===== src/rtl/hd44780_pkg.sv =====
// Shared types and default timing for the HD44780 4-bit read sequencer.
package hd44780_pkg;

   typedef enum logic [2:0] {
      ST_IDLE,
      ST_SETUP,
      ST_HI_EH,
      ST_HI_EL,
      ST_LO_EH,
      ST_LO_EL,
      ST_DONE
   } state_t;

   localparam int STATE_TIMER_BITS  = 8;
   localparam int DEF_SETUP_CYCLES  = 2;
   localparam int DEF_E_HIGH_CYCLES = 12;
   localparam int DEF_E_LOW_CYCLES  = 12;
   localparam int DEF_POLL_MAX      = 255;

   // The timer counts down to zero, so a phase of N cycles loads N-1.
   function automatic logic [STATE_TIMER_BITS-1:0] phase_load(input int cycles);
      return STATE_TIMER_BITS'(cycles - 1);
   endfunction

endpackage


===== src/rtl/state_timer.sv =====
// Down-counter shared by every bus phase; expired marks the last cycle of a phase.
module state_timer
   import hd44780_pkg::*;
(
   input  logic                        clk,
   input  logic                        rst,
   input  logic                        load,
   input  logic [STATE_TIMER_BITS-1:0] load_value,
   output logic                        expired
);

   logic [STATE_TIMER_BITS-1:0] count_q;
   logic [STATE_TIMER_BITS-1:0] count_d;

   always_comb begin
      count_d = count_q;
      if (load) begin
         count_d = load_value;
      end else if (count_q != '0) begin
         count_d = count_q - STATE_TIMER_BITS'(1);
      end
   end

   always_ff @(posedge clk or posedge rst) begin
      if (rst) begin
         count_q <= '0;
      end else begin
         count_q <= count_d;
      end
   end

   assign expired = (count_q == '0);

endmodule


===== src/rtl/hd44780_reader.sv =====
// Reads one byte (two nibbles) from an HD44780 in 4-bit mode, optionally
// repeating busy-flag reads until BF clears or the poll budget runs out.
module hd44780_reader
   import hd44780_pkg::*;
#(
   parameter int SETUP_CYCLES  = DEF_SETUP_CYCLES,
   parameter int E_HIGH_CYCLES = DEF_E_HIGH_CYCLES,
   parameter int E_LOW_CYCLES  = DEF_E_LOW_CYCLES,
   parameter int POLL_MAX      = DEF_POLL_MAX
) (
   input  logic       CLK_I,
   input  logic       RST_I,
   input  logic       start_strobe,
   input  logic       rs_sel,
   input  logic       poll_mode,
   input  logic [3:0] lcd_data_i,
   output logic       lcd_rs,
   output logic       lcd_rw,
   output logic       lcd_e,
   output logic       lcd_data_oe,
   output logic [7:0] DAT_O,
   output logic       busy,
   output logic       end_strobe,
   output logic       timeout
);

   localparam int               CNT_W      = (POLL_MAX < 2) ? 1 : $clog2(POLL_MAX + 1);
   localparam logic [CNT_W-1:0] POLL_LIMIT = CNT_W'(POLL_MAX);

   state_t                      state_q, state_d;
   logic                        rs_q, rs_d;
   logic                        rw_q, rw_d;
   logic                        e_q, e_d;
   logic                        busy_q, busy_d;
   logic                        end_q, end_d;
   logic                        timeout_q, timeout_d;
   logic                        poll_q, poll_d;
   logic [3:0]                  hi_nib_q, hi_nib_d;
   logic [3:0]                  lo_nib_q, lo_nib_d;
   logic [7:0]                  dat_q, dat_d;
   logic [CNT_W-1:0]            read_cnt_q, read_cnt_d;
   logic                        tmr_load;
   logic [STATE_TIMER_BITS-1:0] tmr_value;
   logic                        tmr_expired;

   state_timer u_state_timer (
      .clk        (CLK_I),
      .rst        (RST_I),
      .load       (tmr_load),
      .load_value (tmr_value),
      .expired    (tmr_expired)
   );

   // Outputs are computed for the state being entered, so every pin is a flop.
   always_comb begin
      state_d    = state_q;
      rs_d       = rs_q;
      rw_d       = rw_q;
      e_d        = e_q;
      end_d      = 1'b0;
      timeout_d  = timeout_q;
      poll_d     = poll_q;
      hi_nib_d   = hi_nib_q;
      lo_nib_d   = lo_nib_q;
      dat_d      = dat_q;
      read_cnt_d = read_cnt_q;
      tmr_load   = 1'b0;
      tmr_value  = '0;

      case (state_q)
         ST_IDLE: begin
            if (start_strobe) begin
               state_d    = ST_SETUP;
               rs_d       = rs_sel;
               rw_d       = 1'b1;
               poll_d     = poll_mode & ~rs_sel;
               read_cnt_d = CNT_W'(1);
               tmr_load   = 1'b1;
               tmr_value  = phase_load(SETUP_CYCLES);
            end
         end
         ST_SETUP: begin
            if (tmr_expired) begin
               state_d   = ST_HI_EH;
               e_d       = 1'b1;
               tmr_load  = 1'b1;
               tmr_value = phase_load(E_HIGH_CYCLES);
            end
         end
         ST_HI_EH: begin
            if (tmr_expired) begin
               state_d   = ST_HI_EL;
               hi_nib_d  = lcd_data_i;
               e_d       = 1'b0;
               tmr_load  = 1'b1;
               tmr_value = phase_load(E_LOW_CYCLES);
            end
         end
         ST_HI_EL: begin
            if (tmr_expired) begin
               state_d   = ST_LO_EH;
               e_d       = 1'b1;
               tmr_load  = 1'b1;
               tmr_value = phase_load(E_HIGH_CYCLES);
            end
         end
         ST_LO_EH: begin
            if (tmr_expired) begin
               state_d   = ST_LO_EL;
               lo_nib_d  = lcd_data_i;
               e_d       = 1'b0;
               tmr_load  = 1'b1;
               tmr_value = phase_load(E_LOW_CYCLES);
            end
         end
         ST_LO_EL: begin
            if (tmr_expired) begin
               // BF is bit 7 of the byte just read, i.e. the top bit of the high nibble.
               if (poll_q && hi_nib_q[3] && (read_cnt_q < POLL_LIMIT)) begin
                  state_d   = ST_HI_EH;
                  e_d       = 1'b1;
                  tmr_load  = 1'b1;
                  tmr_value = phase_load(E_HIGH_CYCLES);
                  if (read_cnt_q != '1) begin
                     read_cnt_d = read_cnt_q + CNT_W'(1);
                  end
               end else begin
                  state_d   = ST_DONE;
                  dat_d     = {hi_nib_q, lo_nib_q};
                  end_d     = 1'b1;
                  rw_d      = 1'b0;
                  timeout_d = poll_q & hi_nib_q[3];
               end
            end
         end
         ST_DONE: begin
            state_d = ST_IDLE;
         end
         default: begin
            state_d = ST_IDLE;
            rw_d    = 1'b0;
            e_d     = 1'b0;
         end
      endcase

      busy_d = (state_d != ST_IDLE);
   end

   always_ff @(posedge CLK_I or posedge RST_I) begin
      if (RST_I) begin
         state_q    <= ST_IDLE;
         rs_q       <= 1'b0;
         rw_q       <= 1'b0;
         e_q        <= 1'b0;
         busy_q     <= 1'b0;
         end_q      <= 1'b0;
         timeout_q  <= 1'b0;
         poll_q     <= 1'b0;
         hi_nib_q   <= 4'h0;
         lo_nib_q   <= 4'h0;
         dat_q      <= 8'h00;
         read_cnt_q <= '0;
      end else begin
         state_q    <= state_d;
         rs_q       <= rs_d;
         rw_q       <= rw_d;
         e_q        <= e_d;
         busy_q     <= busy_d;
         end_q      <= end_d;
         timeout_q  <= timeout_d;
         poll_q     <= poll_d;
         hi_nib_q   <= hi_nib_d;
         lo_nib_q   <= lo_nib_d;
         dat_q      <= dat_d;
         read_cnt_q <= read_cnt_d;
      end
   end

   assign lcd_rs      = rs_q;
   assign lcd_rw      = rw_q;
   assign lcd_e       = e_q;
   assign lcd_data_oe = 1'b0;
   assign DAT_O       = dat_q;
   assign busy        = busy_q;
   assign end_strobe  = end_q;
   assign timeout     = timeout_q;

endmodule


===== config.mk =====
export PLATFORM = asap7
export DESIGN_NAME = hd44780_reader
export DESIGN_NICKNAME = d
export VERILOG_FILES = /design/src/rtl/hd44780_pkg.sv /design/src/rtl/state_timer.sv /design/src/rtl/hd44780_reader.sv
export SDC_FILE = /design/constraint.sdc
export NUM_CORES = 1
export LEC_CHECK = 0
export ABC_AREA = 0
export BUFFER_PORTS_ARGS = -buffer_cell BUFx2_ASAP7_75t_R
export CAP_MARGIN = 20
export CORE_ASPECT_RATIO = 1.2
export CORE_MARGIN = 1
export CORE_UTILIZATION = 59
export CORNER = BC
export DETAILED_ROUTE_END_ITERATION = 6
export GPL_ROUTABILITY_DRIVEN = 1
export PLACE_DENSITY = 0.82
export SLEW_MARGIN = 10
export SYNTH_ARGS = -nofsm -noshare
export SYNTH_HDL_FRONTEND = slang
export SYNTH_SLANG_ARGS = --single-unit

===== constraint.sdc =====
# times in ps, capacitances in fF
create_clock -name CLK_I -period 240 [get_ports CLK_I]
set_input_delay 36 -clock CLK_I [delete_from_list [all_inputs] [get_ports CLK_I]]
set_output_delay 36 -clock CLK_I [all_outputs]
set_load 1 [all_outputs]

==> qor.csv <==
stage,metric,value,unit
synthesis,yosys.area_share.simple,21.2,%
detailed_routing,routed_wl,465,um
power,powerDensity,28100,nW/um^2
detailed_routing,post_drt_wl_per_cell,1.43,um
cts,clock_path_buffers,2,
power,intPower,0.669,mW
setup_path,crit_path_max_fanout,18,
die,design.die.area,85.1,sq um
setup_path,required,269,ps
timing,finalHoldViolCount,0,
timing,setup-tns-final,0,ps
power,switchingPower,0.345,mW
cts,clock_latency,40,ps
cts,cts_resized,0,
die,die_h,9.91,um
setup_path,start_kind,register,
die,num_rows,28,
cts,post-cts-setup-buffer-count,0,
cts,cts_tree,built,
placed_design,port_buffers,22,
synthesis,ys_async_sr_fraction,100,%
cts,cts_buffers,5,
synthesis,synth_fa_ha_area_share,0,%
detailed_routing,avgViaCountPerCell,6.03,
finish,final_util,73.1,%
cts,h-tree-depth,2,
synthesis,yosysSeqAreaShare,51.8,%
cts,clock_sinks,42,
global_route,grt_util_m2,14.3,%
global_route,grt_busiest_layer,M3,
detailed_routing,ant_nets,0,
power,power_frac_seq,40.7,%
synthesis,syn_inst,204,
global_route,use_m4,2.56,%
detailed_routing,first_pass_iters,2,
synthesis,yosysWarnings,1,
finish,area_delta_synth_final,17.6,%
synthesis,yosys.cell_types.count,31,
timing,fin_worst_skew,4.08,ps
hold_path,holdPathStages,2,
finish,num_antenna_cells,0,
placed_design,place_congestion,0.505,
timing,clock.fmax,4.84,GHz
setup_path,startpoint,read_cnt_q[1],
timing,drv_slew,0,
die,initial_utilization,62.2,%
die,ios,24,
setup_path,critPathKind,register to register,
setup_path,worstReg2RegStart,read_cnt_q[1],
power,power_frac_clock,16.3,%
hold_path,hold_path.class,input port to register,
detailed_routing,vias,1961,
global_route,grt_pass1_vias,1818,
synthesis,synth_area_leader_cell,DFFASRHQNx1,
synthesis,synth_compound_area_share,18.3,%
timing,slew_headroom,69.6,%
run,drv_cap,0,
detailed_routing,drc,0,
finish,num-nets-final,278,
cts,cts_hold_buf,0,
die,placeableCoreArea,49.4,sq um
cts,root_buffer,BUFx2,
synthesis,ys_ff_latch,42,
power,swShare,34.0,%
status,status,"finished, final reports clean",
placed_design,hpwl,350,um
power,vdd_drop_max,5.37,mV
timing,setup-violations-final,0,
global_route,grt.total_usage,6.92,%
power,p_comb_share,43.1,%
setup_path,worstPathArrival,236,ps
timing,worst_pin_slew,97.4,ps
finish,fill_cells,264,
timing,rsz0062_at_grt,false,
global_route,grt-ovfl-total,0,
timing,timing.hold.ws,9.60,ps
timing,timing.final.crit_share,86.1,%
setup_path,r2r-end,timeout,
synthesis,synthXorXnorAreaFrac,2.09,%
synthesis,synth_comb_area_leader,simple AND/OR/NAND/NOR gates,
setup_path,r2r_slack,33,ps
detailed_routing,drt_first_iter_violations,46,
cts,clkTransAtPathRegs,27,ps
global_route,grt_pass1_wl,769,um
synthesis,synth_top_area_share,51.8,%
global_route,grt_use_m3,14.6,%
timing,period_minus_slack,207,ps
setup_path,rr_worst_depth,6,
die,die_w,8.59,um
synthesis,synth_flop_cell,DFFASRHQNx1,
global_route,grt_max_degree,43,
setup_path,cp-endpoint,timeout,
synthesis,synth_area_leaders,"DFFASRHQNx1, OA21x2, NAND2x1, INVx1, AND3x1",
synthesis,syn_avg_cell_area,0.151,sq um
finish,drive_gt1_share,32.0,%
power,leakage,17.0,nW
setup_path,endpoint_kind,register,
synthesis,syn-cell-area,30.7,sq um
critical path, stage by stage, from the launching register on:
cell,delay [ps]
DFFASRHQNx1,55
OR4x2,42
OA21x2,22
OR3x2,29
INVx4,17
AND2x2,19
AO21x1,11
cells in the mapped netlist (5+ instances only):
cell	number
OA21x2	24
NAND2x1	24
OAI21x1	6
DFFASRHQNx1	42
AND2x2	8
OR3x1	5
OR2x2	5
BUFx2	6
AND3x1	12
AO21x1	9
INVx1	26
AOI21x1	5
state kept, by name, summed over array words and instances, names as in the netlist, 3 cells and up:
register / flops
DAT_O: 8
hi_nib_q: 4
lo_nib_q: 4
read_cnt_q: 8
state_q: 3
u_state_timer.count_q: 8
worst min-delay path by stage:
stage / start / end / slack [ps]
finish: lcd_data_i[0] / lo_nib_q[0] / 10
global route: lcd_data_i[1] / hi_nib_q[1] / 8
CTS: rs_sel / poll_q / 9
detailed placement: read_cnt_q[7] / read_cnt_q[7] / 39
global placement: read_cnt_q[7] / read_cnt_q[7] / 38
floorplan: read_cnt_q[7] / read_cnt_q[7] / 37
placed cells by master (no fill, tap or decap):
cell / Yosys / layout
OR4x1: 2 / 2
OR2x2: 5 / 5
NAND2x1: 24 / 24
NAND2x2: 1 / 1
AND3x1: 12 / 12
AND5x2: 1 / 1
AO21x1: 9 / 9
OAI21x1: 6 / 6
AND2x4: 1 / 1
AOI211x1: 2 / 2
OR3x1: 5 / 5
BUFx2: 6 / 27
BUFx12: 0 / 2
AO221x1: 1 / 1
AND4x1: 1 / 1
DFFASRHQNx1: 42 / 42
NOR2x1: 4 / 4
BUFx3: 0 / 3
TIEHIx1: 1 / 42
OR4x2: 1 / 1
OA21x2: 24 / 24
AOI21x1: 5 / 5
OR3x2: 3 / 3
AO21x2: 1 / 1
INVx1: 26 / 26
AND2x2: 8 / 8
INVx4: 1 / 1
XNOR2x2: 4 / 4
TIELOx1: 1 / 1
AND5x1: 1 / 1
AO221x2: 1 / 1
OA211x2: 3 / 3
logic make-up (layout without fill, tap and decap cells):
family / count (synthesis) / count (layout)
xor+xnor: 4 / 4
simple gates: 69 / 69
compound gates: 52 / 52
buf+inv: 35 / 59
other cells: 2 / 43
flops: 42 / 42
per-layer routing:
layer  part of all wire, %  routed length [um]  vias up
M3                      51                 238       96
M1                       -                   -      755
M5                     2.4                  11        0
M4                     8.2                  38       17
M6                       0                   0        0
M2                      38                 177     1093
M7                       0                   0        -
power by group through the flow:
stage	combinational [mW]	clock, mW	sequential (mW)
2_1_floorplan	0.381	0	0.410
3_3_place_gp	0.433	0	0.419
3_5_place_dp	0.435	0	0.420
4_1_cts	0.438	0.167	0.413
5_1_grt	0.455	0.173	0.418
6_report	0.437	0.165	0.412
through the flow:
step,cell area [sq um],cells,power [mW],setup slack (ps)
after floorplan,32.5,245,0.791,44.4
after global placement,35.3,318,0.852,37.0
after detailed placement,35.3,318,0.855,37.5
after CTS,36.1,325,1.02,34.1
after global routing,36.1,325,1.05,27.9
final,36.1,325,1.01,33.4
layout make-up:
| cell class | instances | area [sq um] | area share (%) |
|---|---|---|---|
| flip-flops and latches | 42 | 15.9 | 44.1 |
| well taps | 56 | 1.63 | 4.52 |
| repair buffers | 25 | 1.87 | 5.17 |
| inverters | 27 | 1.22 | 3.39 |
| tie cells | 43 | 1.88 | 5.21 |
| clock buffers | 7 | 0.831 | 2.30 |
| multi-input cells | 125 | 12.8 | 35.4 |
Note: power is estimated with default switching activity, not from simulation.
